Note: the PDK is modified. The flow below ran on ASAP7 with modified .lib files, in which the cells' delays, pin capacitances and power were randomly rescaled. The results are therefore not those of the original ASAP7. The other PDK files (.lef, .gds, wire RC) are unchanged.

**src/rtl/sd_scan_ctrl.sv**
```systemverilog
// Word-level scheduler around an overlapping serial pattern detector: words in, per-word match
// counts out, with history carried across word boundaries until a stream's last word.
module sd_scan_ctrl #(
  parameter int unsigned           WORD_W   = 8,
  parameter int unsigned           PAT_W    = 4,
  parameter logic [PAT_W-1:0]      PAT_INIT = 4'b1010,
  parameter int unsigned           CNT_W    = $clog2(WORD_W + 1)
) (
  input  logic              clk,
  input  logic              rst,
  input  logic              cfg_load,
  input  logic [PAT_W-1:0]  cfg_pattern,
  input  logic              in_valid,
  output logic              in_ready,
  input  logic [WORD_W-1:0] in_data,
  input  logic              in_last,
  output logic              out_valid,
  input  logic              out_ready,
  output logic [CNT_W-1:0]  out_count,
  output logic [15:0]       total_hits
);

  localparam int unsigned FW = $clog2(PAT_W + 1);
  localparam int unsigned IW = (WORD_W > 1) ? $clog2(WORD_W) : 1;
  localparam logic [FW-1:0] FillMax = FW'(PAT_W);
  localparam logic [IW-1:0] IdxLast = IW'(WORD_W - 1);

  typedef enum logic [1:0] {StIdle, StShift, StReport} state_e;

  state_e            state_q;
  logic [WORD_W-1:0] shreg_q;
  logic              last_q;
  logic [IW-1:0]     idx_q;
  logic [CNT_W-1:0]  cnt_q;
  logic [PAT_W-1:0]  pat_q;
  logic [PAT_W-1:0]  hist_q;
  logic [FW-1:0]     fill_q;
  logic [15:0]       total_q;
  logic              in_ready_q;
  logic              out_valid_q;

  logic [PAT_W-1:0]  hist_d;
  logic [FW-1:0]     fill_d;
  logic              hit;

  // Next history/fill for the bit being shifted this cycle; a match needs a full window.
  always_comb begin
    hist_d = {hist_q[PAT_W-2:0], shreg_q[WORD_W-1]};
    fill_d = (fill_q == FillMax) ? fill_q : fill_q + FW'(1);
    hit    = (hist_d == pat_q) && (fill_d == FillMax);
  end

  always_ff @(posedge clk) begin
    if (rst) begin
      state_q     <= StIdle;
      shreg_q     <= '0;
      last_q      <= 1'b0;
      idx_q       <= '0;
      cnt_q       <= '0;
      pat_q       <= PAT_INIT;
      hist_q      <= '0;
      fill_q      <= '0;
      total_q     <= '0;
      in_ready_q  <= 1'b1;
      out_valid_q <= 1'b0;
    end else begin
      unique case (state_q)
        StIdle: begin
          if (in_valid) begin
            shreg_q    <= in_data;
            last_q     <= in_last;
            idx_q      <= '0;
            cnt_q      <= '0;
            in_ready_q <= 1'b0;
            state_q    <= StShift;
          end else if (cfg_load) begin
            pat_q  <= cfg_pattern;
            hist_q <= '0;
            fill_q <= '0;
          end
        end
        StShift: begin
          shreg_q <= shreg_q << 1;
          hist_q  <= hist_d;
          fill_q  <= fill_d;
          if (hit) begin
            cnt_q <= cnt_q + CNT_W'(1);
            if (total_q != 16'hFFFF) total_q <= total_q + 16'd1;
          end
          if (idx_q == IdxLast) begin
            out_valid_q <= 1'b1;
            state_q     <= StReport;
          end else begin
            idx_q <= idx_q + IW'(1);
          end
        end
        StReport: begin
          if (out_ready) begin
            out_valid_q <= 1'b0;
            in_ready_q  <= 1'b1;
            state_q     <= StIdle;
            if (last_q) begin
              hist_q <= '0;
              fill_q <= '0;
            end
          end
        end
        default: state_q <= StIdle;
      endcase
    end
  end

  assign in_ready   = in_ready_q;
  assign out_valid  = out_valid_q;
  assign out_count  = cnt_q;
  assign total_hits = total_q;

endmodule

```
**config.mk**
```make
export PLATFORM = asap7
export DESIGN_NAME = sd_scan_ctrl
export DESIGN_NICKNAME = d
export VERILOG_FILES = /design/src/rtl/sd_scan_ctrl.sv
export SDC_FILE = /design/constraint.sdc
export NUM_CORES = 1
export LEC_CHECK = 0
export ABC_AREA = 1
export BUFFER_PORTS_ARGS = -buffer_cell BUFx4_ASAP7_75t_R
export CAP_MARGIN = 10
export CORE_MARGIN = 1
export CORE_UTILIZATION = 47
export CORNER = TC
export DETAILED_ROUTE_END_ITERATION = 10
export PLACE_DENSITY = 0.68
export SYNTH_ARGS = -nofsm -noshare
export SYNTH_HDL_FRONTEND = slang
export SYNTH_SLANG_ARGS = --single-unit
export TC_NLDM_LIB_FILES = /design/modified/asap7sc7p5t_AO_RVT_TT_nldm_211120.lib /design/modified/asap7sc7p5t_INVBUF_RVT_TT_nldm_220122.lib /design/modified/asap7sc7p5t_OA_RVT_TT_nldm_211120.lib /design/modified/asap7sc7p5t_SIMPLE_RVT_TT_nldm_211120.lib /design/modified/asap7sc7p5t_SEQ_RVT_TT_nldm_220123.lib
```
**constraint.sdc**
```tcl
# times in ps, capacitances in fF
create_clock -name clk -period 270 [get_ports clk]
set_clock_uncertainty 15 [all_clocks]
set_input_delay 0 -clock clk [delete_from_list [all_inputs] [get_ports clk]]
set_output_delay 0 -clock clk [all_outputs]
set_load 2 [all_outputs]
```
**asap7_excerpts/config.mk**
```make
# Excerpt of asap7/config.mk
# The design's config.mk overrides what is set with ?=.
export DONT_USE_CELLS          = *x1p*_ASAP7* *xp*_ASAP7*
export DONT_USE_CELLS          += SDF* ICG*
export IO_PLACER_H             ?= M4
export IO_PLACER_V             ?= M5
export PLACE_DENSITY ?= 0.60
export MIN_ROUTING_LAYER       ?= M2
export MIN_CLK_ROUTING_LAYER   ?= M4
export MAX_ROUTING_LAYER       ?= M7
```
**asap7_excerpts/tech.lef**
```lef
# Excerpt of asap7/lef/asap7_tech_1x_201209.lef
LAYER M1
  TYPE ROUTING ;
  DIRECTION VERTICAL ;
  PITCH 0.036 ;
  WIDTH 0.018 ;
END M1
LAYER M2
  TYPE ROUTING ;
  DIRECTION HORIZONTAL ;
  WIDTH 0.018 ;
  PITCH 0.045 0.036 ;
END M2
LAYER M3
  TYPE ROUTING ;
  DIRECTION VERTICAL ;
  PITCH 0.036 ;
  WIDTH 0.018 ;
END M3
LAYER M4
  TYPE ROUTING ;
  DIRECTION HORIZONTAL ;
  PITCH 0.048 ;
  WIDTH 0.024 ;
END M4
LAYER M5
  TYPE ROUTING ;
  DIRECTION VERTICAL ;
  PITCH 0.048 ;
  WIDTH 0.024 ;
END M5
LAYER M6
  TYPE ROUTING ;
  DIRECTION HORIZONTAL ;
  PITCH 0.064 ;
  WIDTH 0.032 ;
END M6
LAYER M7
  TYPE ROUTING ;
  DIRECTION VERTICAL ;
  PITCH 0.064 ;
  WIDTH 0.032 ;
  TYPE ROUTING ;
  DIRECTION VERTICAL ;
END M7
# Excerpt of asap7/lef/asap7sc7p5t_28_R_1x_220121a.lef
SITE asap7sc7p5t
  CLASS CORE ;
  SIZE 0.054 BY 0.270 ;
END asap7sc7p5t
```
**asap7_excerpts/setRC.tcl**
```tcl
# Excerpt of asap7/setRC.tcl
# Resistance in kohm and capacitance in fF, per um of wire. Final timing uses extracted values instead.
set_layer_rc -layer M2 -resistance 4.62311E-02 -capacitance 1.84542E-01
set_layer_rc -layer M3 -resistance 3.63251E-02 -capacitance 1.53955E-01
set_layer_rc -layer M4 -resistance 2.03083E-02 -capacitance 1.89434E-01
set_layer_rc -layer M5 -resistance 1.93005E-02 -capacitance 1.71593E-01
set_layer_rc -layer M6 -resistance 1.18619E-02 -capacitance 1.76146E-01
set_layer_rc -layer M7 -resistance 1.25311E-02 -capacitance 1.47030E-01
set_wire_rc -signal -resistance 3.23151E-02 -capacitance 1.73323E-01
set_wire_rc -clock -resistance 5.13971E-02 -capacitance 1.44549E-01
```
**asap7_excerpts/modified/cells.lib**
```liberty
/* modified .lib: these are not the original PDK's values */
/* Excerpt of the modified library that the flow read. Cells: for some kinds of gate, the type with
   the most total area after synthesis (run 1). Some cells of the worst setup path after layout (run
   1) are included. Some of that path's arcs have their delay table, with only the index points near
   the path's slews and loads. Further tables are examples, with their first few index points only.
   Units and nominal conditions, the same in each file, are given once. Everything else is left out.
   */
/* /design/modified/asap7sc7p5t_AO_RVT_TT_nldm_211120.lib (modified) */
library (asap7sc7p5t_AO_RVT_TT_nldm_211120) {
  delay_model : table_lookup;
  capacitive_load_unit (1,ff);
  leakage_power_unit : "1pW";
  time_unit : "1ps";
  voltage_unit : "1V";
  nom_voltage : 0.7;
  lu_table_template (delay_template_7x7_x1) {
    variable_1 : input_net_transition;
    variable_2 : total_output_net_capacitance;
  }
  cell (AOI21x1_ASAP7_75t_R) {
    area : 0.11664;
    leakage_power () {
      value : 195.517;
    }
    pin (Y) {
      direction : output;
      function : "(!A1 * !B) + (!A2 * !B)";
      max_capacitance : 23.04;
      timing () {
        related_pin : "A1";
        timing_sense : negative_unate;
        timing_type : combinational;
        cell_rise (delay_template_7x7_x1) {
          index_1 ("5, 10");
          index_2 ("0.36, 0.72, 1.44");
          values ( \
            "7.89503, 9.3715, 12.2085", \
            "9.10013, 10.5626, 13.4166" \
          );
        }
      }
    }
    pin (A1) {
      direction : input;
      capacitance : 0.789889;
      rise_capacitance : 0.780169;
      fall_capacitance : 0.789889;
    }
    pin (A2) {
      direction : input;
      capacitance : 0.683935;
      rise_capacitance : 0.683935;
      fall_capacitance : 0.68335;
    }
    pin (B) {
      direction : input;
      capacitance : 0.805403;
      rise_capacitance : 0.805403;
      fall_capacitance : 0.804004;
    }
  }
}
/* /design/modified/asap7sc7p5t_INVBUF_RVT_TT_nldm_220122.lib (modified) */
library (asap7sc7p5t_INVBUF_RVT_TT_nldm_211120) {
  lu_table_template (delay_template_7x7_x1) {
    variable_1 : input_net_transition;
    variable_2 : total_output_net_capacitance;
  }
  cell (BUFx2_ASAP7_75t_R) {
    area : 0.0729;
    leakage_power () {
      value : 241.474;
    }
    pin (Y) {
      direction : output;
      function : "A";
      max_capacitance : 92.16;
      timing () {
        related_pin : "A";
        timing_sense : positive_unate;
        timing_type : combinational;
        cell_rise (delay_template_7x7_x1) {
          index_1 ("5, 10");
          index_2 ("1.44, 2.88");
          values ( \
            "17.3105, 20.6996", \
            "19.1276, 22.4455" \
          );
        }
      }
    }
    pin (A) {
      direction : input;
      capacitance : 0.390024;
      rise_capacitance : 0.390024;
      fall_capacitance : 0.389988;
    }
  }
  cell (INVx1_ASAP7_75t_R) {
    area : 0.04374;
    leakage_power () {
      value : 59.3442;
    }
    pin (Y) {
      direction : output;
      function : "!A";
      max_capacitance : 46.08;
      timing () {
        related_pin : "A";
        timing_sense : negative_unate;
        timing_type : combinational;
        cell_fall (delay_template_7x7_x1) {
          index_1 ("40, 80");
          index_2 ("0.72, 1.44");
          values ( \
            "15.9228, 21.3871", \
            "20.829, 28.4615" \
          );
        }
      }
    }
    pin (A) {
      direction : input;
      capacitance : 0.471145;
      rise_capacitance : 0.471145;
      fall_capacitance : 0.470932;
    }
  }
}
/* /design/modified/asap7sc7p5t_OA_RVT_TT_nldm_211120.lib (modified) */
library (asap7sc7p5t_OA_RVT_TT_nldm_211120) {
  lu_table_template (delay_template_7x7_x1) {
    variable_1 : input_net_transition;
    variable_2 : total_output_net_capacitance;
  }
  power_lut_template (power_template_7x7_x1) {
    variable_1 : input_transition_time;
    variable_2 : total_output_net_capacitance;
  }
  cell (OAI21x1_ASAP7_75t_R) {
    area : 0.11664;
    leakage_power () {
      value : 239.545;
    }
    pin (Y) {
      direction : output;
      function : "(!A1 * !A2) + (!B)";
      max_capacitance : 46.08;
      timing () {
        related_pin : "A2";
        timing_sense : negative_unate;
        timing_type : combinational;
        cell_fall (delay_template_7x7_x1) {
          index_1 ("20, 40");
          index_2 ("0.72, 1.44, 2.88");
          values ( \
            "7.33861, 8.90875, 11.7826", \
            "9.28099, 11.1777, 14.5038" \
          );
        }
      }
      internal_power () {
        related_pin : "B";
        when : "(!A1 * A2)";
        rise_power (power_template_7x7_x1) {
          index_1 ("5, 10, 20");
          index_2 ("0.72, 1.44");
          values ( \
            "0.408019, 0.412402", \
            "0.396134, 0.404071", \
            "0.39097, 0.393289" \
          );
        }
      }
    }
    pin (A1) {
      direction : input;
      capacitance : 0.800928;
      rise_capacitance : 0.800928;
      fall_capacitance : 0.789876;
    }
    pin (A2) {
      direction : input;
      capacitance : 0.685798;
      rise_capacitance : 0.685798;
      fall_capacitance : 0.685744;
    }
    pin (B) {
      direction : input;
      capacitance : 0.900497;
      rise_capacitance : 0.898956;
      fall_capacitance : 0.900497;
    }
  }
}
/* /design/modified/asap7sc7p5t_SIMPLE_RVT_TT_nldm_211120.lib (modified) */
library (asap7sc7p5t_SIMPLE_RVT_TT_nldm_211120) {
  lu_table_template (delay_template_7x7_x1) {
    variable_1 : input_net_transition;
    variable_2 : total_output_net_capacitance;
  }
  power_lut_template (power_template_7x7_x1) {
    variable_1 : input_transition_time;
    variable_2 : total_output_net_capacitance;
  }
  cell (AND2x2_ASAP7_75t_R) {
    area : 0.08748;
    leakage_power () {
      value : 163.267;
    }
    pin (Y) {
      direction : output;
      function : "(A * B)";
      max_capacitance : 92.16;
      timing () {
        related_pin : "A";
        timing_sense : positive_unate;
        timing_type : combinational;
        cell_rise (delay_template_7x7_x1) {
          index_1 ("5, 10");
          index_2 ("1.44, 2.88");
          values ( \
            "19.4254, 23.0074", \
            "20.6363, 24.2075" \
          );
        }
      }
    }
    pin (A) {
      direction : input;
      capacitance : 0.401161;
      rise_capacitance : 0.401161;
      fall_capacitance : 0.390185;
    }
    pin (B) {
      direction : input;
      capacitance : 0.436847;
      rise_capacitance : 0.436601;
      fall_capacitance : 0.436847;
    }
  }
  cell (NAND2x1_ASAP7_75t_R) {
    area : 0.08748;
    leakage_power () {
      value : 124.08;
    }
    pin (Y) {
      direction : output;
      function : "(!A) + (!B)";
      max_capacitance : 46.08;
      internal_power () {
        related_pin : "B";
        rise_power (power_template_7x7_x1) {
          index_1 ("5, 10, 20");
          index_2 ("0.72, 1.44, 2.88");
          values ( \
            "0.145421, 0.151206, 0.155891", \
            "0.1397, 0.144233, 0.149475", \
            "0.134041, 0.137489, 0.142713" \
          );
        }
      }
    }
    pin (A) {
      direction : input;
      capacitance : 0.910968;
      rise_capacitance : 0.910968;
      fall_capacitance : 0.877653;
    }
    pin (B) {
      direction : input;
      capacitance : 0.911105;
      rise_capacitance : 0.909736;
      fall_capacitance : 0.911105;
    }
  }
  cell (NAND3x1_ASAP7_75t_R) {
    area : 0.16038;
    pin (Y) {
      direction : output;
      function : "(!A) + (!B) + (!C)";
      max_capacitance : 46.08;
      timing () {
        related_pin : "C";
        timing_sense : negative_unate;
        timing_type : combinational;
        cell_rise (delay_template_7x7_x1) {
          index_1 ("10, 20, 40");
          index_2 ("2.88, 5.76");
          values ( \
            "18.499, 27.0811", \
            "21.1861, 29.8159", \
            "26.7534, 35.4231" \
          );
        }
      }
    }
    pin (A) {
      direction : input;
      capacitance : 1.19009;
      rise_capacitance : 1.18909;
      fall_capacitance : 1.19009;
    }
    pin (B) {
      direction : input;
      capacitance : 1.1595;
      rise_capacitance : 1.1595;
      fall_capacitance : 1.1106;
    }
    pin (C) {
      direction : input;
      capacitance : 1.11136;
      rise_capacitance : 1.11136;
      fall_capacitance : 1.05783;
    }
  }
  cell (NOR2x1_ASAP7_75t_R) {
    area : 0.08748;
    leakage_power () {
      value : 123.915;
    }
    pin (Y) {
      direction : output;
      function : "(!A * !B)";
      max_capacitance : 46.08;
      timing () {
        related_pin : "B";
        timing_sense : negative_unate;
        timing_type : combinational;
        cell_rise (delay_template_7x7_x1) {
          index_1 ("5, 10, 20");
          index_2 ("0.72, 1.44");
          values ( \
            "8.79533, 11.9443", \
            "10.3934, 13.6205", \
            "13.1374, 16.933" \
          );
        }
      }
    }
    pin (A) {
      direction : input;
      capacitance : 0.700952;
      rise_capacitance : 0.67462;
      fall_capacitance : 0.700952;
    }
    pin (B) {
      direction : input;
      capacitance : 0.712026;
      rise_capacitance : 0.712026;
      fall_capacitance : 0.710297;
    }
  }
  cell (OR3x1_ASAP7_75t_R) {
    area : 0.08748;
    leakage_power () {
      value : 201.524;
    }
    pin (Y) {
      direction : output;
      function : "(A) + (B) + (C)";
      max_capacitance : 46.08;
      timing () {
        related_pin : "A";
        timing_sense : positive_unate;
        timing_type : combinational;
        cell_rise (delay_template_7x7_x1) {
          index_1 ("5, 10");
          index_2 ("0.72, 1.44");
          values ( \
            "11.8412, 14.5648", \
            "13.3326, 16.0511" \
          );
        }
      }
    }
    pin (A) {
      direction : input;
      capacitance : 0.490952;
      rise_capacitance : 0.490952;
      fall_capacitance : 0.489212;
    }
    pin (B) {
      direction : input;
      capacitance : 0.459041;
      rise_capacitance : 0.449647;
      fall_capacitance : 0.459041;
    }
    pin (C) {
      direction : input;
      capacitance : 0.459279;
      rise_capacitance : 0.449008;
      fall_capacitance : 0.459279;
    }
  }
  cell (XOR2x2_ASAP7_75t_R) {
    area : 0.16038;
    leakage_power () {
      value : 392.444;
    }
    pin (Y) {
      direction : output;
      function : "(A * !B) + (!A * B)";
      max_capacitance : 92.16;
      timing () {
        related_pin : "A";
        timing_sense : positive_unate;
        timing_type : combinational;
        when : "!B";
        cell_rise (delay_template_7x7_x1) {
          index_1 ("5, 10");
          index_2 ("1.44, 2.88");
          values ( \
            "20.6056, 24.1002", \
            "21.6847, 25.1769" \
          );
        }
      }
    }
    pin (A) {
      direction : input;
      capacitance : 0.920837;
      rise_capacitance : 0.839147;
      fall_capacitance : 0.920837;
    }
    pin (B) {
      direction : input;
      capacitance : 0.972031;
      rise_capacitance : 0.972031;
      fall_capacitance : 0.964337;
    }
  }
}
/* /design/modified/asap7sc7p5t_SEQ_RVT_TT_nldm_220123.lib (modified) */
library (asap7sc7p5t_SEQ_RVT_TT_nldm_220123) {
  lu_table_template (delay_template_7x7) {
    variable_1 : input_net_transition;
    variable_2 : total_output_net_capacitance;
  }
  power_lut_template (passive_power_template_7x1) {
    variable_1 : input_transition_time;
  }
  cell (DFFHQNx1_ASAP7_75t_R) {
    area : 0.2916;
    leakage_power () {
      value : 321.632;
    }
    pin (QN) {
      direction : output;
      function : "IQN";
      max_capacitance : 46.08;
      timing () {
        related_pin : "CLK";
        timing_sense : non_unate;
        timing_type : rising_edge;
        cell_rise (delay_template_7x7) {
          index_1 ("20, 40, 80");
          index_2 ("2.88, 5.76");
          values ( \
            "60.1585, 72.534", \
            "65.1886, 77.56", \
            "72.1012, 84.4767" \
          );
        }
      }
    }
    pin (CLK) {
      direction : input;
      capacitance : 0.365547;
      rise_capacitance : 0.36534;
      fall_capacitance : 0.365547;
      internal_power () {
        when : "(!D * !QN)";
        fall_power (passive_power_template_7x1) {
          index_1 ("5, 10, 20");
          values ( \
            "0.631221, 0.627446, 0.620957" \
          );
        }
      }
    }
    pin (D) {
      direction : input;
      capacitance : 0.430293;
      rise_capacitance : 0.430293;
      fall_capacitance : 0.427894;
    }
    ff (IQN,IQNN) {
      clocked_on : "CLK";
      next_state : "!D";
    }
  }
}
```
The following results are with the modified .lib, not the original.
# The excerpt's cells in the synthesized netlist (run 1)
synth_cell_usage:
  columns: ["cell_type", "count", "total_area_um2"]
  rows:
  - ["DFFHQNx1", 46, 13.414]
  - ["NAND2x1", 52, 4.549]
  - ["OAI21x1", 28, 3.266]
  - ["NAND3x1", 17, 2.726]
  - ["NOR2x1", 31, 2.712]
  - ["INVx1", 50, 2.187]
  - ["AOI21x1", 15, 1.750]
  - ["XOR2x2", 10, 1.604]
  - ["BUFx2", 17, 1.239]
  - ["AND2x2", 5, 0.437]
  - ["OR3x1", 4, 0.350]
  - ["other types (18)", 83, 9.462]
  - ["total", 358, 43.696]

# Slew, load and delay along the final worst setup path (run 1)
# Loads are pin plus wire capacitance. Wire resistance can move a delay away from a plain table lookup.
layout_launch:
  path_type: "register to register"
  launch_clock_arrival_ps: 51.3
layout_path_arcs:
  columns: ["cell_type", "arc", "edge_in_out", "wire_delay_in_ps", "input_transition_ps", "load_fF", "arc_delay_ps"]
  rows:
  - ["DFFHQNx1", "CLK -> QN", "rise -> rise", 0.0, 35.6, 5.07, 73.2]
  - ["INVx1", "A -> Y", "rise -> fall", 0.7, 53.4, 1.42, 23.6]
  - ["NAND2x1", "A -> Y", "fall -> rise", 0.1, 26.3, 1.86, 16.7]
  - ["NAND2x1", "B -> Y", "rise -> fall", 0.2, 19.2, 0.49, 6.8]
  - ["INVx1", "A -> Y", "fall -> rise", 0.0, 8.9, 0.78, 10.2]
  - ["NOR2x1", "B -> Y", "rise -> fall", 0.1, 11.9, 1.62, 13.6]
  - ["NAND3x1", "C -> Y", "fall -> rise", 0.1, 18.5, 4.11, 24.3]
  - ["NAND2x1", "B -> Y", "rise -> fall", 0.3, 36.5, 3.74, 18.3]
  - ["INVx1", "A -> Y", "fall -> rise", 0.2, 24.1, 1.49, 19.9]
  - ["OAI21x1", "A2 -> Y", "rise -> fall", 0.1, 23.1, 0.85, 7.9]
  - ["NOR2x1", "B -> Y", "fall -> rise", 0.1, 8.4, 0.60, 9.3]
layout_capture:
  arrival_time_ps: 277.0
  t_required_ps: 296.3
  path_slack_ps: 19.3

The following results are with the modified .lib, not the original.
==> results of run 1 <==
==> layer usage <==
layer	GRT usage [%]	vias to the layer above	wire length (microns)
M1	-	1242	-
M5	1.78	0	18
M4	2.25	23	50
M2	14.7	1570	291
M3	14.3	98	351
M6	0	0	0
M7	0	-	0
==> through the flow <==
stage	total power, uW	cell area (sq um)	utilization [%]	cells
6_report	389	51.2	56.3	495
2_1_floorplan	308	43.7	-	358
3_3_place_gp	313	47.4	52.2	444
3_5_place_dp	313	47.4	52.2	444
4_1_cts	392	51.1	56.3	494
5_1_grt	401	51.2	56.3	495
==> worst min-delay path, stage by stage <==
cell and delay (ps):
BUFx2_ASAP7_75t_R 15, BUFx4_ASAP7_75t_R 24, BUFx2_ASAP7_75t_R 18, AO21x1_ASAP7_75t_R 17, AO21x1_ASAP7_75t_R 16
==> report_power, final <==
group | internal, uW | switching (uW)
clock network | 22.3 | 55.4
logic | 38.3 | 32.9
registers | 232 | 7.94
total | 293 | 96.3
==> state kept, by name, summed over array words and instances (netlist names) <==
name / flops
pat_q: 4
out_count: 4
last_q: 1
state_q: 2
fill_q: 3
in_ready: 1
out_valid: 1
total_hits: 16
shreg_q: 8
idx_q: 3
hist_q: 3
==> path summary, 6_finish.rpt <==
| check | from | to | slack, ps | depth (start not counted) |
|---|---|---|---|---|
| setup / recovery | fill_q[0] | out_count[1] | 19 | 10 |
| setup reg to reg | fill_q[0] | out_count[1] | 19 | 10 |
| hold reg to reg | total_hits[13] | total_hits[13] | 33 | 1 |
| hold / removal | cfg_pattern[1] | pat_q[1] | 4 | 5 |
==> cell usage in the layout (no fill, tap or decap) <==
master and instances:
NOR2x1_ASAP7_75t_R 31, OA21x2_ASAP7_75t_R 5, NOR2x2_ASAP7_75t_R 6, DFFHQNx1_ASAP7_75t_R 46
XNOR2x2_ASAP7_75t_R 3, BUFx6f_ASAP7_75t_R 1, NAND2x2_ASAP7_75t_R 2, BUFx3_ASAP7_75t_R 9
NAND2x1_ASAP7_75t_R 52, BUFx2_ASAP7_75t_R 49, AND3x1_ASAP7_75t_R 3, AO32x1_ASAP7_75t_R 1
OAI21x1_ASAP7_75t_R 28, OA211x2_ASAP7_75t_R 13, INVx1_ASAP7_75t_R 50, INVx2_ASAP7_75t_R 9
BUFx4_ASAP7_75t_R 39, NAND3x2_ASAP7_75t_R 1, OAI22x1_ASAP7_75t_R 1, XOR2x2_ASAP7_75t_R 10
AND2x2_ASAP7_75t_R 5, BUFx4f_ASAP7_75t_R 1, NOR3x1_ASAP7_75t_R 1, OR3x1_ASAP7_75t_R 4
AOI211x1_ASAP7_75t_R 3, AOI21x1_ASAP7_75t_R 15, NAND3x1_ASAP7_75t_R 17, AOI221x1_ASAP7_75t_R 1
AO21x1_ASAP7_75t_R 17, INVx3_ASAP7_75t_R 2
==> logic make-up after synthesis <==
family | after synthesis | synth area share (%)
and+or+nand+nor | 122 | 29.0
buffers and inverters | 93 | 13.8
AOI/OAI and AO/OA | 84 | 21.8
DFF | 46 | 30.7
xor gates and xnor gates | 13 | 4.77
==> area by class of cell <==
| type | instances | area, sq um |
|---|---|---|
| Inverter | 60 | 2.80 |
| Multi-Input combinational cell | 219 | 24.3 |
| Fill cell | 512 | 39.7 |
| Timing Repair Buffer | 92 | 8.05 |
| Tap cell | 70 | 2.04 |
| Clock inverter | 1 | 0.0583 |
| Clock buffer | 7 | 0.554 |
| Sequential cell | 46 | 13.4 |
==> out/metrics.cfg, run 1 <==
[outcome]
status = completed

[critical_path]
setup.worst_path.start_class = flip-flop
critical-path-slowest-cell = DFFHQNx1_ASAP7_75t_R
timing.critical_path.max_delay_family = simple AND/OR/NAND/NOR gates
arrival_ps = 277
worstPathRequired_ps = 296
timing.critical_path.buf_inv = 3
crit_fanout = 5
cells_traversed_along_the_worst_timing_path = INVx1, NAND2x1, NAND2x1, INVx1, NOR2x1, NAND3x1, NAND2x1, INVx1, OAI21x1, NOR2x1
delay_of_the_slowest_cell_on_the_worst_path_ps = 73
crit_type = reg -> reg
worstSetupEndpointType = flip-flop

[floorplan]
core_area_sq_um = 90.8
die_height_microns = 11.6
pin_count = 40
initial_utilization_pct = 48.1
dieArea_sq_um = 136
fp-row-count = 35
die_w_microns = 11.6

[global_route]
grt_use_total_pct = 6.82
grt_pass1_vias = 2884
grt_first_pass_wirelength_mm = 1.23
grt_max_degree = 19
grt-ovfl-total = 0

[sta]
slew-limit-headroom_pct = 67.2
hold_viol_final = 0
min_period_ps = 251
worst_hold_slack_ps = 4.30
post-route-period-util_pct = 92.9
worst_pin_slew_ps = 105
timing_max_transition_violations_final = 0
fin_ws_ps = 19.3
timing.fmax_mhz = 3990
fin_setup_tns_ps = 0
setup_viol_count_final = 0
rsz_0062_raised_after_global_routing = no

[detailed_routing]
drt-pass1-iter-count = 3
drc = 0
dr_total_vias = 2933
post_drt_wl_per_cell_microns = 1.44
post_drt_via_cell_ratio = 5.93
drt.antenna.violating_nets = 0
drtIter0Drc = 78
route.final.wire_length_microns = 711

[yosys]
postSynthNetCount = 376
yosys_warnings = 1
synth.ff_latch_count = 46
netlist_area_sq_um = 43.7
synth_top_area_cell = DFFHQNx1_ASAP7_75t_R
dominantRegCellSynth = DFFHQNx1_ASAP7_75t_R
yosysSeqAreaShare_pct = 30.7
synthArstFlopShare_pct = 0
postSynthAreaPerCell_sq_um = 0.122
synth.top_cell.area_share_pct = 30.7
most_area_consuming_cells_after_synthesis = DFFHQNx1_ASAP7_75t_R, NAND2x1_ASAP7_75t_R, OAI21x1_ASAP7_75t_R, NAND3x1_ASAP7_75t_R, NOR2x1_ASAP7_75t_R
netlist_instances = 358
synth_commonest_cells = NAND2x1_ASAP7_75t_R, INVx1_ASAP7_75t_R, DFFHQNx1_ASAP7_75t_R
ys_types = 29
yosysMostFrequentCell = NAND2x1_ASAP7_75t_R

[power]
max_rail_drop_vdd_v = 0.00219
power.leakage_uw = 0.0697
power_density_mw_per_mm2 = 7600

[run]
max-cap-violations = 0

[layout]
num_antenna_cells = 0
drive_above_1_share_pct = 36.5
area_delta_synth_final_pct = 17.1
finalNetCount = 442

[clock_network]
post_cts_hold_buffer_count = 42
ctsResizeCount = 0
cts-buffers-inserted = 5
post-cts-setup-buffer-count = 0
clk_transition_reported_paths_ps = 36
cts_htree_levels = 2
cts-root-to-sink-buffers = 2
clk_latency_ps = 53
tritoncts = built
cts.root.buffer_cell = BUFx2_ASAP7_75t_R
tritoncts_num_sinks = 46

[placed_design]
gpl.final_weighted_congestion = 0.529
half_perimeter_wire_length_of_the_detailed_placement_result_microns = 520
worst_slack_at_placement_ps = 20.1
port_buffers = 39

[worst_hold_path]
holdCritPathClass = in -> reg

(Power assumes the default switching activity.)
==> inputs of run 2 (changes only) <==
- RECOVER_POWER: default -> 100
- SLEW_MARGIN: default -> 20
The following results are with the modified .lib, not the original.
==> out/metrics.cfg, run 2 (same netlist as run 1, synthesis figures left out) <==
[critical_path]
worstSetupEndpoint = total_hits[4]  ; was out_count[1]
crit_fanout = 18  ; was 5
rr_worst_depth = 8  ; was 10
setup.worst_path.start_class = flip-flop  ; unchanged
rr_endpoint = total_hits[4]  ; was out_count[1]
worstSetupEndpointType = flip-flop  ; unchanged
worst-r2r-setup-slack_ps = 14  ; was 19 ps
worstPathRequired_ps = 297  ; was 296 ps
crit_path_start = total_hits[1]  ; was fill_q[0]
crit_type = reg -> reg  ; unchanged
arrival_ps = 283  ; was 277 ps
critical_path.reg2reg.startpoint = total_hits[1]  ; was fill_q[0]

[sta]
timing.fmax_mhz = 3910  ; was 3990 MHz
worst_hold_slack_ps = 4.31  ; was 4.30 ps
worst_pin_slew_ps = 105  ; about the same
min_period_ps = 256  ; was 251 ps
fin_setup_tns_ps = 0  ; unchanged
post-route-period-util_pct = 94.7  ; was 92.9%
rsz_0062_raised_after_global_routing = no  ; unchanged
fin_ws_ps = 14.4  ; was 19.3 ps
hold_viol_final = 0  ; unchanged
slew-limit-headroom_pct = 67.2  ; about the same
setup_viol_count_final = 0  ; unchanged
timing_max_transition_violations_final = 0  ; unchanged

[power]
internal-power_uw = 292  ; was 293 uW
comb_power_share_pct = 18.2  ; was 18.3%
power.total_uw = 388  ; was 389 uW
power_density_mw_per_mm2 = 7640  ; was 7600 mW/mm^2
sw_share_pct = 24.7  ; about the same
clock_power_share_pct = 20.0  ; about the same
power.switching_uw = 95.9  ; was 96.3 uW
power.leakage_uw = 0.0687  ; was 0.0697 uW
max_rail_drop_vdd_v = 0.00219  ; about the same
power.sequential.fraction_pct = 61.8  ; was 61.7%

[floorplan]
fp-row-count = 35  ; unchanged
dieArea_sq_um = 136  ; unchanged
pin_count = 40  ; unchanged
die_height_microns = 11.6  ; unchanged
initial_utilization_pct = 48.1  ; unchanged
die_w_microns = 11.6  ; unchanged
core_area_sq_um = 90.8  ; unchanged

[global_route]
grt_first_pass_wirelength_mm = 1.23  ; unchanged
grt_pass1_vias = 2884  ; unchanged
grt_max_degree = 19  ; unchanged
grt_use_total_pct = 6.82  ; unchanged
grt-ovfl-total = 0  ; unchanged

[detailed_routing]
post_drt_via_cell_ratio = 5.92  ; was 5.93
drt.antenna.violating_nets = 0  ; unchanged
drtIter0Drc = 81  ; was 78
dr_wl_m3_microns = 352  ; was 351 microns
post_drt_wl_per_cell_microns = 1.44  ; about the same
drt-m2-wl_microns = 292  ; was 291 microns
dr_total_vias = 2928  ; was 2933
route.final.wire_length_microns = 713  ; was 711 microns
drt-pass1-iter-count = 3  ; unchanged
drc = 0  ; unchanged
m4WireLength_microns = 49  ; was 50 microns

[placed_design]
port_buffers = 39  ; unchanged
worst_slack_at_placement_ps = 20.1  ; unchanged
gpl.final_weighted_congestion = 0.529  ; unchanged
placed_cells = 444  ; unchanged
half_perimeter_wire_length_of_the_detailed_placement_result_microns = 520  ; unchanged

[clock_network]
cts-buffers-inserted = 5  ; unchanged
cts_htree_levels = 2  ; unchanged
tritoncts = built  ; unchanged
ctsResizeCount = 0  ; unchanged
clk_latency_ps = 53  ; about the same
tritoncts_num_sinks = 46  ; unchanged
clk_transition_reported_paths_ps = 38  ; was 36 ps
cts-root-to-sink-buffers = 2  ; unchanged
cts.root.buffer_cell = BUFx2_ASAP7_75t_R  ; unchanged

[layout]
flip_flop_count_of_the_largest_register_after_layout = 16  ; unchanged
num_antenna_cells = 0  ; unchanged
mostFrequentLayoutCell = INVx1_ASAP7_75t_R  ; was NAND2x1_ASAP7_75t_R
most-common-layout-cells = INVx1_ASAP7_75t_R, BUFx2_ASAP7_75t_R, NAND2x1_ASAP7_75t_R  ; was NAND2x1_ASAP7_75t_R, INVx1_ASAP7_75t_R, BUFx2_ASAP7_75t_R
area.sequential_sq_um = 13.4  ; unchanged
multi_input_comb_area_sq_um = 24.1  ; was 24.3 sq um
fillers = 517  ; was 512
area_delta_synth_final_pct = 16.3  ; was 17.1%
drive_above_1_share_pct = 34.1  ; was 36.5%
post_layout_nonfiller_instances = 495  ; unchanged
finalNetCount = 442  ; unchanged

[worst_hold_path]
holdCritPathClass = in -> reg  ; unchanged

[run]
max-cap-violations = 0  ; unchanged

[outcome]
status = completed  ; unchanged

run 2: routing by layer:
metal	track usage [%]	up-vias	share of wire (%)
M7	0	-	0
M6	0	0	0
M5	1.78	0	2.5
M4	2.25	21	6.9
M3	14.3	93	49
M2	14.7	1572	41
M1	-	1242	-
run 2: final cells by class:
class / count / area share (%)
multi-input cells: 219 / 47.4
well taps: 70 / 4.02
clock inverters: 1 / 0.115
clock buffers: 7 / 1.09
repair buffers: 92 / 15.7
inverters: 60 / 5.28
flip-flops and latches: 46 / 26.4
run 2: how the worst min path moves through the flow:
stage | start | endpoint | cells after the start
2_1_floorplan | rst | hist_q[0] | 2
3_3_place_gp | cfg_pattern[2] | pat_q[2] | 2
3_5_place_dp | in_last | last_q | 2
4_1_cts | cfg_pattern[3] | pat_q[3] | 5
5_1_grt | cfg_pattern[1] | pat_q[1] | 5
6_report | cfg_pattern[1] | pat_q[1] | 5
run 2: per-stage QoR:
| step | util, % | cell area (sq um) |
|---|---|---|
| 5_1_grt | 56.0 | 50.8 |
| 6_report | 56.0 | 50.8 |
| 2_1_floorplan | - | 43.7 |
| 3_5_place_dp | 52.2 | 47.4 |
| 3_3_place_gp | 52.2 | 47.4 |
| 4_1_cts | 56.3 | 51.1 |
run 2: worst max-delay path, stage by stage, from the launching register on:
cell	delay, ps
DFFHQNx1_ASAP7_75t_R	66
NOR2x1_ASAP7_75t_R	33
NAND2x2_ASAP7_75t_R	15
NOR2x2_ASAP7_75t_R	22
NAND3x1_ASAP7_75t_R	18
OAI21x1_ASAP7_75t_R	37
OAI21x1_ASAP7_75t_R	14
INVx1_ASAP7_75t_R	11
NOR2x1_ASAP7_75t_R	10
run 2: power by group through the flow:
stage                     Combinational [uW]  Sequential (uW)  Clock [uW]
final                                   70.5              240        77.7
after global routing                    75.1              241        84.7
after CTS                               71.2              240        81.0
after detailed placement                63.3              250           0
after global placement                  62.6              250           0
after floorplan                         59.9              248           0
run 2: what timing repair did:
action                    in CTS  in global routing
hold buffers                  42                  1
hold endpoints to repair      35                  1
setup buffers                  0                  0
==> inputs of run 3 (changes only) <==
- PLACE_DENSITY: 0.68 -> 0.71
- clock period: 270 -> 232 ps (I/O delays scaled with it)
The following results are with the modified .lib, not the original.
==> out/metrics.cfg, run 3 (same netlist as run 1, synthesis figures left out) <==
[power]
power.sequential.fraction_pct = 60.8  ; was 61.8%
power_density_mw_per_mm2 = 8140  ; was 7640 mW/mm^2
internal-power_uw = 343  ; was 292 uW
clock_power_share_pct = 18.6  ; was 20.0%
max_rail_drop_vdd_v = 0.00285  ; was 0.00219 V
power.switching_uw = 114  ; was 95.9 uW
sw_share_pct = 25.0  ; was 24.7%
power.leakage_uw = 0.0873  ; was 0.0687 uW
comb_power_share_pct = 20.6  ; was 18.2%

[critical_path]
crit_type = reg -> reg  ; unchanged
worstSetupEndpointType = flip-flop  ; unchanged
setup.worst_path.start_class = flip-flop  ; unchanged
arrival_ps = 261  ; was 283 ps
crit_fanout = 5  ; was 18
critical-path-slowest-cell = DFFHQNx1_ASAP7_75t_R  ; unchanged
timing.critical_path.buf_inv = 4  ; was 1
cells_traversed_along_the_worst_timing_path = BUFx2, NAND2x1, BUFx2, OR3x1, BUFx3, NAND2x1, OA211x2, BUFx2  ; was NOR2x1, NAND2x2, NOR2x2, NAND3x1, OAI21x1, OAI21x1, INVx1, NOR2x1
worstPathRequired_ps = 259  ; was 297 ps
crit_path_most_repeated_cell = BUFx2_ASAP7_75t_R
delay_of_the_slowest_cell_on_the_worst_path_ps = 59  ; was 66 ps
timing.critical_path.max_delay_family = buffers and inverters  ; was simple AND/OR/NAND/NOR gates

[global_route]
grt_max_degree = 18  ; was 19
grt_use_total_pct = 7.07  ; was 6.82%
grt_pass1_vias = 3179  ; was 2884
grt-ovfl-total = 0  ; unchanged
grt_first_pass_wirelength_mm = 1.29  ; was 1.23 mm

[sta]
slew-limit-headroom_pct = 74.6  ; was 67.2%
timing_max_transition_violations_final = 0  ; unchanged
min_period_ps = 234  ; was 256 ps
fin_ws_ps = -1.52  ; was 14.4 ps
post-route-period-util_pct = 101  ; was 94.7%
timing.fmax_mhz = 4280  ; was 3910 MHz
rsz_0062_raised_after_global_routing = yes  ; was no
fin_setup_tns_ps = -5.91  ; was 0 ps
setup_viol_count_final = 7  ; was 0
hold_viol_final = 0  ; unchanged
worst_pin_slew_ps = 81.3  ; was 105 ps

[clock_network]
cts-root-to-sink-buffers = 2  ; unchanged
cts_htree_levels = 2  ; unchanged
clk_transition_reported_paths_ps = 35  ; was 38 ps
tritoncts_num_sinks = 46  ; unchanged
cts.root.buffer_cell = BUFx2_ASAP7_75t_R  ; unchanged
tritoncts = built  ; unchanged
clk_latency_ps = 52  ; was 53 ps
cts-buffers-inserted = 5  ; unchanged

[floorplan]
initial_utilization_pct = 48.1  ; unchanged
pin_count = 40  ; unchanged
core_area_sq_um = 90.8  ; unchanged
fp-row-count = 35  ; unchanged
dieArea_sq_um = 136  ; unchanged
die_height_microns = 11.6  ; unchanged
die_w_microns = 11.6  ; unchanged

[detailed_routing]
post_drt_via_cell_ratio = 5.69  ; was 5.92
post_drt_wl_per_cell_microns = 1.38  ; was 1.44 microns
dr_total_vias = 3093  ; was 2928
drtIter0Drc = 28  ; was 81
drc = 0  ; unchanged
drt-pass1-iter-count = 3  ; unchanged
drt.antenna.violating_nets = 0  ; unchanged
route.final.wire_length_microns = 751  ; was 713 microns

[layout]
mostFrequentLayoutCell = BUFx2_ASAP7_75t_R  ; was INVx1_ASAP7_75t_R
layout.core_utilization_pct = 61.9  ; was 56.0%
finalNetCount = 491  ; was 442
flip_flop_count_of_the_largest_register_after_layout = 16  ; unchanged
finish.instance_area_sq_um = 56.2  ; was 50.8 sq um
area_delta_synth_final_pct = 28.6  ; was 16.3%
drive_above_1_share_pct = 43.7  ; was 34.1%
fillers = 486  ; was 517
most-common-layout-cells = BUFx2_ASAP7_75t_R, INVx1_ASAP7_75t_R, NAND2x1_ASAP7_75t_R  ; was INVx1_ASAP7_75t_R, BUFx2_ASAP7_75t_R, NAND2x1_ASAP7_75t_R
num_antenna_cells = 0  ; unchanged

[placed_design]
half_perimeter_wire_length_of_the_detailed_placement_result_microns = 565  ; was 520 microns
port_buffers = 39  ; unchanged
dpl-instance-area_sq_um = 51.4  ; was 47.4 sq um
gpl.final_weighted_congestion = 0.516  ; was 0.529
worst_slack_at_placement_ps = -9.08  ; was 20.1 ps

[run]
max-cap-violations = 0  ; unchanged

[worst_hold_path]
holdCritPathClass = in -> reg  ; unchanged

[outcome]
status = finished, violations left  ; was completed
violations_in_the_final_reports = negative setup slack

==> run 3: cell type report <==
class / instances / area [sq um] / area share (%)
clock buffers: 5 / 0.365 / 0.649
clock inverters: 3 / 0.190 / 0.337
inverters: 60 / 2.81 / 5.01
multi-input cells: 221 / 24.7 / 44.0
flip-flops and latches: 46 / 13.4 / 23.9
well taps: 70 / 2.04 / 3.63
repair buffers: 139 / 12.7 / 22.5
==> run 3: power by group through the flow <==
stage,Combinational (uW),Sequential [uW],Clock [uW]
final,94.5,278,85.1
after global routing,100,278,93.3
after CTS,94.9,278,87.3
after detailed placement,84.4,289,0
after global placement,83.8,289,0
after floorplan,69.8,288,0
==> run 3: per-stage QoR <==
stage	hold WS, ps	power (uW)	std cells
after global routing	2.29	472	544
final	5.00	457	544
after detailed placement	17.9	374	485
after CTS	3.34	460	539
after global placement	17.7	373	485
after floorplan	6.71	358	358
==> run 3: tightest hold or removal path, cell delays in order <==
cell                delay (ps)
BUFx2_ASAP7_75t_R           15
BUFx4_ASAP7_75t_R           24
BUFx2_ASAP7_75t_R           18
AO21x1_ASAP7_75t_R          17
AO21x1_ASAP7_75t_R          16
==> run 3: worst paths after layout <==
| check | from | to | slack, ps | cells past startpoint |
|---|---|---|---|---|
| worst max register to register | state_q[1] | pat_q[2] | -2 | 8 |
| worst max-delay path | state_q[1] | pat_q[2] | -2 | 8 |
| worst min register to register | idx_q[1] | idx_q[1] | 38 | 1 |
| worst min-delay path | cfg_pattern[3] | pat_q[3] | 5 | 5 |
==> run 3: timing repair <==
action	in CTS	in global routing
hold endpoints to repair	37	0
setup endpoints to repair	16	20
pin swaps	7	6
resized for setup	4	10
setup buffers	4	4
hold buffers	41	0
cloned	1	1
==> run 3: routing by layer <==
metal | up-vias | track usage (%) | routed length, microns
M4 | 19 | 2.13 | 43
M3 | 83 | 15.6 | 389
M2 | 1648 | 14.5 | 300
M1 | 1343 | - | -
M7 | - | 0 | 0
M5 | 0 | 1.81 | 18
M6 | 0 | 0 | 0
